===== config.mk =====
export PLATFORM = asap7
export DESIGN_NAME = vend_controller
export DESIGN_NICKNAME = d
export VERILOG_FILES = /design/src/rtl/vend_pkg.sv /design/src/rtl/vend_change_unit.sv /design/src/rtl/vend_controller.sv
export SDC_FILE = /design/constraint.sdc
export NUM_CORES = 1
export LEC_CHECK = 0
export BUFFER_PORTS_ARGS = -buffer_cell BUFx4_ASAP7_75t_R
export CELL_PAD_IN_SITES_DETAIL_PLACEMENT = 2
export CELL_PAD_IN_SITES_GLOBAL_PLACEMENT = 2
export CORE_ASPECT_RATIO = 1.1
export CORE_MARGIN = 1
export CORE_UTILIZATION = 39
export CORNER = BC
export CTS_BUF_LIST = BUFx8_ASAP7_75t_R
export CTS_CLUSTER_DIAMETER = 25
export DETAILED_ROUTE_END_ITERATION = 16
export HOLD_SLACK_MARGIN = 2.0
export PLACE_DENSITY_LB_ADDON = 0.1
export SYNTH_ARGS = -nofsm -noshare
export SYNTH_HDL_FRONTEND = slang
export SYNTH_SLANG_ARGS = --single-unit
export TNS_END_PERCENT = 50

===== constraint.sdc =====
# times in ps, capacitances in fF
create_clock -name clk -period 870 [get_ports clk]
set_clock_uncertainty 5 [all_clocks]
set_input_delay 43.5 -clock clk [delete_from_list [all_inputs] [get_ports clk]]
set_output_delay 43.5 -clock clk [all_outputs]
set_load 3 [all_outputs]

===== src/rtl/vend_pkg.sv =====
// Shared types and constants for the vending controller: FSM states, coin codes and values,
// and selection error codes.
package vend_pkg;

  typedef enum logic [1:0] {
    StIdle     = 2'd0,
    StDispense = 2'd1,
    StChange   = 2'd2
  } state_e;

  localparam logic [1:0] CoinNone    = 2'b00;
  localparam logic [1:0] CoinNickel  = 2'b01;
  localparam logic [1:0] CoinDime    = 2'b10;
  localparam logic [1:0] CoinQuarter = 2'b11;

  localparam logic [4:0] ValNickel  = 5'd5;
  localparam logic [4:0] ValDime    = 5'd10;
  localparam logic [4:0] ValQuarter = 5'd25;

  localparam logic [1:0] ErrNone  = 2'b00;
  localparam logic [1:0] ErrSlot  = 2'b01;
  localparam logic [1:0] ErrFunds = 2'b10;

  function automatic logic [4:0] coin_value(logic [1:0] coin);
    case (coin)
      CoinNickel:  return ValNickel;
      CoinDime:    return ValDime;
      CoinQuarter: return ValQuarter;
      default:     return 5'd0;
    endcase
  endfunction

endpackage


===== src/rtl/vend_change_unit.sv =====
// Change payout: greedy coin selection and the coin valid/ready handshake to the hopper.
// Reports the decremented credit and when payout is finished.
module vend_change_unit
  import vend_pkg::*;
#(
  parameter int unsigned PRICE_W = 9
) (
  input  logic               clk,
  input  logic               rst,
  input  logic               active,
  input  logic [PRICE_W-1:0] credit,
  input  logic               coin_out_ready,
  output logic               coin_out_valid,
  output logic [1:0]         coin_out_type,
  output logic [PRICE_W-1:0] credit_next,
  output logic               done
);

  logic               valid_q;
  logic [1:0]         type_q;
  logic               paid;
  logic               slot_free;
  logic [PRICE_W-1:0] rem;
  logic [1:0]         next_type;

  always_comb begin
    paid      = valid_q & coin_out_ready;
    slot_free = ~valid_q | paid;
    rem       = paid ? credit - PRICE_W'(coin_value(type_q)) : credit;
    if (rem >= PRICE_W'(ValQuarter))   next_type = CoinQuarter;
    else if (rem >= PRICE_W'(ValDime)) next_type = CoinDime;
    else if (rem >= PRICE_W'(ValNickel)) next_type = CoinNickel;
    else                               next_type = CoinNone;
    // Finished once no coin is pending and less than a nickel remains; residual is dropped.
    done        = active & slot_free & (next_type == CoinNone);
    credit_next = done ? '0 : rem;
  end

  always_ff @(posedge clk or posedge rst) begin
    if (rst) begin
      valid_q <= 1'b0;
      type_q  <= CoinNone;
    end else if (!active) begin
      valid_q <= 1'b0;
      type_q  <= CoinNone;
    end else if (slot_free) begin
      valid_q <= (next_type != CoinNone);
      type_q  <= next_type;
    end
  end

  assign coin_out_valid = valid_q;
  assign coin_out_type  = type_q;

endmodule


===== src/rtl/vend_controller.sv =====
// Vending sequencer: coin credit, slot selection, dispense handshake and change payout.
// Optional idle auto-cancel is built only when VEND_TIMEOUT_EN is defined.
module vend_controller
  import vend_pkg::*;
#(
  parameter int unsigned NUM_SLOTS      = 7,
  parameter int unsigned PRICE_W        = 9,
  parameter int unsigned MAX_CREDIT     = 500,
  parameter int unsigned TIMEOUT_CYCLES = 1000000
) (
  input  logic                         clk,
  input  logic                         rst,
  input  logic                         nickel,
  input  logic                         dime,
  input  logic                         quarter,
  input  logic                         sel_valid,
  input  logic [2:0]                   sel_index,
  input  logic                         cancel,
  input  logic [NUM_SLOTS*PRICE_W-1:0] price_table,
  output logic                         dispense_req,
  output logic [2:0]                   dispense_index,
  input  logic                         dispense_ack,
  output logic                         coin_out_valid,
  output logic [1:0]                   coin_out_type,
  input  logic                         coin_out_ready,
  output logic [PRICE_W-1:0]           credit,
  output logic                         coin_reject,
  output logic                         vend_done,
  output logic                         vend_error,
  output logic [1:0]                   err_code
);

  localparam int unsigned SumW = PRICE_W + 1;

  if (MAX_CREDIT >= (1 << PRICE_W)) begin : g_bad_max_credit
    $error("MAX_CREDIT does not fit in PRICE_W bits");
  end
  if (NUM_SLOTS > 8 || TIMEOUT_CYCLES == 0) begin : g_bad_params
    $error("NUM_SLOTS must fit a 3-bit index and TIMEOUT_CYCLES must be nonzero");
  end

  state_e             state_q, state_d;
  logic [PRICE_W-1:0] credit_q, credit_d;
  logic               vend_flag_q, vend_flag_d;
  logic               dispense_req_q, dispense_req_d;
  logic [2:0]         dispense_index_q, dispense_index_d;
  logic               coin_reject_q, coin_reject_d;
  logic               vend_done_q, vend_done_d;
  logic               vend_error_q, vend_error_d;
  logic [1:0]         err_code_q, err_code_d;

  logic               coin_any, cancel_eff, timeout_fire, sel_in_range;
  logic [SumW-1:0]    coin_sum, base, total;
  logic [PRICE_W-1:0] sel_price, change_credit;
  logic               change_done;

  assign coin_any = nickel | dime | quarter;

`ifdef VEND_TIMEOUT_EN
  localparam int unsigned CntW = $clog2(TIMEOUT_CYCLES + 1);
  logic [CntW-1:0] idle_cnt_q;

  assign timeout_fire = (state_q == StIdle) && (credit_q != '0) &&
                        (idle_cnt_q == CntW'(TIMEOUT_CYCLES));

  always_ff @(posedge clk or posedge rst) begin
    if (rst) begin
      idle_cnt_q <= '0;
    end else if (state_q != StIdle || credit_q == '0 || coin_any || sel_valid || cancel ||
                 timeout_fire) begin
      idle_cnt_q <= '0;
    end else begin
      idle_cnt_q <= idle_cnt_q + 1'b1;
    end
  end
`else
  assign timeout_fire = 1'b0;
`endif

  assign cancel_eff = cancel | timeout_fire;

  always_comb begin
    sel_in_range = (32'(sel_index) < NUM_SLOTS);
    sel_price    = '0;
    for (int i = 0; i < NUM_SLOTS; i++) begin
      if (32'(sel_index) == i) sel_price = price_table[i*PRICE_W +: PRICE_W];
    end
    coin_sum = (nickel  ? SumW'(ValNickel)  : '0) +
               (dime    ? SumW'(ValDime)    : '0) +
               (quarter ? SumW'(ValQuarter) : '0);
  end

  always_comb begin
    state_d          = state_q;
    credit_d         = credit_q;
    vend_flag_d      = vend_flag_q;
    dispense_req_d   = dispense_req_q;
    dispense_index_d = dispense_index_q;
    coin_reject_d    = 1'b0;
    vend_done_d      = 1'b0;
    vend_error_d     = 1'b0;
    err_code_d       = ErrNone;
    base             = {1'b0, credit_q};
    total            = '0;

    unique case (state_q)
      StIdle: begin
        if (cancel_eff) begin
          if (credit_q != '0) begin
            state_d     = StChange;
            vend_flag_d = 1'b0;
          end
        end else if (sel_valid) begin
          if (!sel_in_range || sel_price == '0) begin
            vend_error_d = 1'b1;
            err_code_d   = ErrSlot;
          end else if (credit_q < sel_price) begin
            vend_error_d = 1'b1;
            err_code_d   = ErrFunds;
          end else begin
            base             = {1'b0, credit_q} - {1'b0, sel_price};
            state_d          = StDispense;
            dispense_req_d   = 1'b1;
            dispense_index_d = sel_index;
          end
        end
        // Same-cycle coins are judged against the post-purchase credit as one increment.
        total = base + coin_sum;
        if (coin_any && total > SumW'(MAX_CREDIT)) begin
          coin_reject_d = 1'b1;
          credit_d      = base[PRICE_W-1:0];
        end else begin
          credit_d = total[PRICE_W-1:0];
        end
      end
      StDispense: begin
        coin_reject_d = coin_any;
        if (dispense_ack) begin
          dispense_req_d   = 1'b0;
          dispense_index_d = '0;
          state_d          = StChange;
          vend_flag_d      = 1'b1;
        end
      end
      StChange: begin
        coin_reject_d = coin_any;
        credit_d      = change_credit;
        if (change_done) begin
          state_d     = StIdle;
          vend_done_d = vend_flag_q;
          vend_flag_d = 1'b0;
        end
      end
      default: state_d = StIdle;
    endcase
  end

  always_ff @(posedge clk or posedge rst) begin
    if (rst) begin
      state_q          <= StIdle;
      credit_q         <= '0;
      vend_flag_q      <= 1'b0;
      dispense_req_q   <= 1'b0;
      dispense_index_q <= '0;
      coin_reject_q    <= 1'b0;
      vend_done_q      <= 1'b0;
      vend_error_q     <= 1'b0;
      err_code_q       <= ErrNone;
    end else begin
      state_q          <= state_d;
      credit_q         <= credit_d;
      vend_flag_q      <= vend_flag_d;
      dispense_req_q   <= dispense_req_d;
      dispense_index_q <= dispense_index_d;
      coin_reject_q    <= coin_reject_d;
      vend_done_q      <= vend_done_d;
      vend_error_q     <= vend_error_d;
      err_code_q       <= err_code_d;
    end
  end

  vend_change_unit #(
    .PRICE_W(PRICE_W)
  ) u_change (
    .clk            (clk),
    .rst            (rst),
    .active         (state_q == StChange),
    .credit         (credit_q),
    .coin_out_ready (coin_out_ready),
    .coin_out_valid (coin_out_valid),
    .coin_out_type  (coin_out_type),
    .credit_next    (change_credit),
    .done           (change_done)
  );

  assign credit         = credit_q;
  assign dispense_req   = dispense_req_q;
  assign dispense_index = dispense_index_q;
  assign coin_reject    = coin_reject_q;
  assign vend_done      = vend_done_q;
  assign vend_error     = vend_error_q;
  assign err_code       = err_code_q;

endmodule


==> impl_metrics.json, run 1 <==
{
  "status": "finished, final reports clean",
  "detailed_place_hpwl_mm": 1.39,
  "switching_share": 0.462,
  "io_buffers": 95,
  "cellPowerDensity_nw_per_um2": 9730,
  "numCtsBuffers": 3,
  "m4_length_um": 115,
  "clock_sinks": 24,
  "wl_per_cell_um": 2.49,
  "intPower_uw": 362,
  "antennaDiodeCount": 0,
  "setup_viol": 0,
  "num_rows": 46,
  "overflow": 0,
  "maxSlewViolCount": 0,
  "drc": 0,
  "p_comb_frac": 0.805,
  "ir_drop_mv": 1.89,
  "num-fill-cells": 1012,
  "drt_first_pass_iters": 4,
  "p_leak_uw": 0.0418,
  "power_frac_seq": 0.149,
  "cts.repair.resized": 0,
  "fin_setup_tns_ps": 0,
  "hold_viol_final": 0,
  "grt_usage": 0.101,
  "crit_path_end_kind": "register",
  "wl_m3_um": 833,
  "dieArea_sq_um": 200,
  "p_clk_frac": 0.046,
  "hold_class": "input pin to register",
  "h-tree-depth": 1,
  "die_w_um": 13.6,
  "critical_path.max_fanout": 32,
  "worstMarginPinSlew_ps": 161,
  "syn_inst": 480,
  "clockBufferDepth": 2,
  "ant_nets": 0,
  "grt_first_pass_wirelength_mm": 2.58,
  "drt-total-wl_mm": 1.66,
  "cts_tree": "done",
  "routabilityCongestion": 0.551,
  "slew_headroom": 0.496,
  "whs_ps": 23.2,
  "synth_warnings": 1,
  "drive_gt1_frac": 0.471,
  "viasPerCell": 7.51,
  "drtIter0Drc": 97,
  "seq_area_frac_synth": 0.158,
  "max-cap-violations": 0,
  "synth.ff_latch_count": 24,
  "cts_root_buf": "BUFx8",
  "layout_commonest_cell": "BUFx4",
  "num_vias": 5009,
  "rsz0062_at_grt": "no",
  "grt_pass1_vias": 4946,
  "netSwitchingPower_uw": 311,
  "max_clock_freq_mhz": 1440,
  "layout_common_cells": "95 x BUFx4, 55 x AND2x2, 50 x INVx1, 42 x AO21x1, 29 x AND3x1",
  "core_sq_um": 143,
  "synthArstFlopShare": 1.00,
  "clk_pin_slew_worst_paths_ps": 15,
  "cts_setup_buffers": 0,
  "start_util": 0.403,
  "synth.avg_cell_area_sq_um": 0.120,
  "postCtsHoldBufs": 0,
  "cp.required_ps": 887,
  "pin_count": 96,
  "fin_crit_sh": 0.799,
  "path_class": "input pin to register",
  "clock_latency_ps": 36,
  "wl_m2_um": 660,
  "area_growth_pct": 20.3,
  "start_kind": "input pin",
  "grt_max_degree": 33,
  "synth_cell_types": 47,
  "synth-main-ff-cell": "DFFASRHQNx1",
  "fin_crit_ps": 695,
  "nNetsFinal": 659,
  "netlist_area_sq_um": 57.5,
  "arrival_ps": 712,
  "die_h_um": 14.7
}
critical path, cell delays in order:
cell,delay (ps)
BUFx4,28
INVx3,30
AND2x2,26
AO221x1,26
AO21x1,20
AND2x2,16
FAx1,25
INVx1,15
OA31x2,20
OA22x2,21
OAI21x1,26
AO21x1,17
BUFx3,35
AND3x1,28
XNOR2x2,28
FAx1,56
NOR2x1,28
NAND2x1,14
AO211x2,21
AND4x1,27
AND3x1,24
XNOR2x2,29
NAND3x1,24
OA211x2,30
XNOR2x1,15
OA21x2,17
path summary, 6_finish.rpt:
kind,startpoint,end,slack (ps),cells after the start
max,sel_index[2],credit[1],175,26
min reg2reg,dispense_req,dispense_req,36,1
max in group asynchronous,rst,u_change.coin_out_type[1],789,2
max reg2reg,credit[0],credit[1],261,21
min,dispense_ack,state_q[0],23,3
min in group asynchronous,rst,credit[5],43,2
metal layers:
layer	GRT usage	part of all wire
M2	0.231	0.40
M3	0.213	0.50
M4	0.0249	0.069
M5	0.0209	0.032
M6	0	0
M7	0	0
cell families (layout without fill, tap and decap cells):
| logic type | after synthesis | after routing | synth area share |
|---|---|---|---|
| simple gates | 175 | 175 | 0.288 |
| xor+xnor | 23 | 23 | 0.0644 |
| flops | 24 | 24 | 0.158 |
| other cells | 1 | 24 | 0.000760 |
| fa+ha+maj | 13 | 13 | 0.0398 |
| buf+inv | 79 | 151 | 0.0814 |
| compound gates | 165 | 165 | 0.367 |
flip-flops by register name (all words and copies together) (netlist names):
| register | count |
|---|---|
| coin_reject | 1 |
| vend_error | 1 |
| state_q | 2 |
| credit | 9 |
| dispense_index | 3 |
| err_code | 2 |
| u_change.coin_out_type | 2 |
| vend_done | 1 |
| dispense_req | 1 |
| u_change.coin_out_valid | 1 |
| vend_flag_q | 1 |
power by group through the flow:
| stage | Combinational, uW | Clock, uW | Sequential, uW |
|---|---|---|---|
| 2_1_floorplan | 485 | 0 | 77.7 |
| 3_3_place_gp | 535 | 0 | 102 |
| 3_5_place_dp | 541 | 0 | 102 |
| 4_1_cts | 542 | 31.2 | 101 |
| 5_1_grt | 564 | 32.6 | 103 |
| 6_report | 542 | 30.9 | 101 |
final cells by class:
class,count,area (sq um),area share
tap,92,2.68,0.0388
multi-input combinational,376,43.7,0.632
clock buffer,3,0.525,0.00759
tie,24,1.05,0.0152
inverter,51,2.26,0.0327
clock inverter,1,0.0729,0.00105
timing repair buffer,96,9.78,0.141
sequential,24,9.10,0.132
synth_stat cells, drive strengths merged, types with 10 or more instances:
| library cell | instances | area (sq um) |
|---|---|---|
| AND2 | 55 | 4.81 |
| AND3 | 29 | 2.54 |
| AND4 | 13 | 1.33 |
| AO21 | 42 | 3.67 |
| AO211 | 13 | 3.03 |
| AO221 | 14 | 2.04 |
| BUF | 28 | 2.42 |
| DFFASRHQN | 24 | 9.10 |
| INV | 51 | 2.26 |
| NAND2 | 17 | 1.49 |
| NOR2 | 16 | 1.52 |
| OA21 | 22 | 2.25 |
| OA211 | 25 | 2.92 |
| OAI21 | 11 | 1.28 |
| OR2 | 10 | 0.875 |
| OR3 | 16 | 1.41 |
| OR4 | 11 | 1.12 |
| XNOR2 | 21 | 3.38 |
through the flow:
stage / total power (uW) / worst slack [ps] / std cells / area [sq um] / util
5_1_grt: 699 / 154 / 667 / 69.2 / 0.484
3_5_place_dp: 643 / 147 / 663 / 68.6 / 0.480
4_1_cts: 675 / 183 / 667 / 69.2 / 0.484
3_3_place_gp: 636 / 158 / 663 / 68.6 / 0.480
6_report: 673 / 175 / 667 / 69.2 / 0.484
2_1_floorplan: 563 / 252 / 503 / 58.5 / -
Note: power is estimated with default switching activity, not from simulation.
==> run 2, diff against run 1 <==
CORE_UTILIZATION = 32   (was 39)
clock period = 566 ps   (was 870 ps; I/O delays follow)
==> run 2 against run 1 <==
  * Worst hold slack worse by 14 ps
  * Cell count is 7.3% higher
  * Count of clock-buffer cells in the layout stayed put
  * Critical endpoint is now credit[3]
  * Largest power group unchanged
==> impl_metrics.json, run 2 (same netlist as run 1, synthesis figures left out) <==
{
  "max-cap-violations": 0,
  "drt_first_pass_iters": 4,
  "ir_drop_mv": 2.86,
  "cpMaxStageDelayCell": "AO222x2",
  "rr_worst_depth": 21,
  "worstMarginPinSlew_ps": 160,
  "start_kind": "input pin",
  "rsz0062_at_grt": "no",
  "fin_crit_ps": 543,
  "ant_nets": 0,
  "overflow": 0,
  "slew_headroom": 0.499,
  "drtIter0Drc": 150,
  "h-tree-depth": 1,
  "fin_setup_tns_ps": 0,
  "whs_ps": 8.69,
  "detailed_place_hpwl_mm": 1.47,
  "cts_setup_buffers": 0,
  "crit_path_end_kind": "register",
  "grt_usage": 0.0895,
  "numCtsBuffers": 3,
  "p_leak_uw": 0.0452,
  "largest_reg_flops": 9,
  "wl_m3_um": 900,
  "hold_viol_final": 0,
  "placed_area_sq_um": 72.8,
  "critical_path.max_fanout": 10,
  "dieArea_sq_um": 237,
  "start_util": 0.328,
  "clockBufferDepth": 2,
  "setup_viol": 0,
  "area_growth_pct": 27.7,
  "total_power_uw": 1090,
  "cts_root_buf": "BUFx8",
  "grt_first_pass_wirelength_mm": 2.73,
  "cts.repair.resized": 0,
  "cellPowerDensity_nw_per_um2": 14900,
  "antennaDiodeCount": 0,
  "pin_count": 96,
  "viasPerCell": 7.12,
  "status": "finished, final reports clean",
  "final_area_sq_um": 73.4,
  "layout_commonest_cell": "BUFx4",
  "core_sq_um": 175,
  "max_clock_freq_mhz": 1840,
  "m4_length_um": 124,
  "clock_sinks": 24,
  "nNetsFinal": 698,
  "hold_class": "input pin to register",
  "drc": 0,
  "fin_crit_sh": 0.959,
  "worstHoldPathCells": 3,
  "drt-total-wl_mm": 1.73,
  "die_h_um": 16.1,
  "num_vias": 5096,
  "die_w_um": 14.8,
  "num_rows": 51,
  "slowest_delay_ps": 29,
  "grt_max_degree": 28,
  "layout_common_cells": "95 x BUFx4, 52 x AND2x2, 48 x INVx1, 42 x AO21x1, 37 x BUFx3",
  "cts_tree": "done",
  "clock_latency_ps": 36,
  "path_class": "input pin to register",
  "clk_pin_slew_worst_paths_ps": 14,
  "wl_m2_um": 676,
  "num-fill-cells": 1136,
  "maxSlewViolCount": 0,
  "arrival_ps": 569,
  "drive_gt1_frac": 0.511,
  "routabilityCongestion": 0.558,
  "grt_pass1_vias": 5087,
  "cp.required_ps": 593,
  "wl_per_cell_um": 2.42,
  "postCtsHoldBufs": 0,
  "io_buffers": 95
}
## run 2: cell count changes in the layout (fill, tap and decap cells not counted)
cell     change
INVx2        +2
AND2x2       -3
BUFx6f       +3
NOR2x2       +1
INVx1        -2
NAND3x1      -1
BUFx3       +36
NOR2x1       -1
AND2x4       +3
NAND3x2      +1
## run 2: routing by layer
metal / global-route usage / up-vias / share of wire
M1: - / 1975 / -
M2: 0.200 / 2868 / 0.39
M3: 0.193 / 222 / 0.52
M4: 0.0253 / 31 / 0.072
M5: 0.0130 / 0 / 0.018
M6: 0 / 0 / 0
M7: 0 / - / 0
## run 2: critical path: cells and delay by family
kind,cells,cell delay (ps)
compound gates,9,180
xor+xnor,3,80
simple gates,8,151
fa+ha+maj,3,63
buf+inv,4,61
## run 2: per-stage QoR
step / setup slack (ps) / util / instances
global placement: -7.42 / 0.415 / 712
floorplan: -13.2 / - / 503
detailed placement: -14.9 / 0.415 / 712
CTS: 21.8 / 0.418 / 716
global route: 6.08 / 0.418 / 716
finish: 23.4 / 0.418 / 716
## run 2: layout make-up
cell class	count	area (sq um)	area share
Sequential cell	24	9.10	0.124
Timing Repair Buffer	135	13.4	0.182
Clock buffer	3	0.525	0.00715
Tap cell	102	2.97	0.0405
Inverter	51	2.29	0.0312
Tie cell	24	1.05	0.0143
Clock inverter	1	0.0729	0.000993
Multi-Input combinational cell	376	44.1	0.600
## run 2: report_power, final
part / internal, uW / switching, uW / total, uW
Clock: 25.1 / 22.7 / 47.8
Sequential: 98.9 / 46.4 / 145
Combinational: 468 / 432 / 901
## run 2: path summary, 6_finish.rpt
kind / end / slack, ps / start
worst min register to register: dispense_req / 35 / dispense_req
worst max register to register: credit[3] / 58 / credit[1]
max in group asynchronous: credit[1] / 500 / rst
min in group asynchronous: u_change.coin_out_type[0] / 30 / rst
worst max-delay path: credit[3] / 23 / sel_index[2]
worst min-delay path: state_q[0] / 9 / dispense_ack
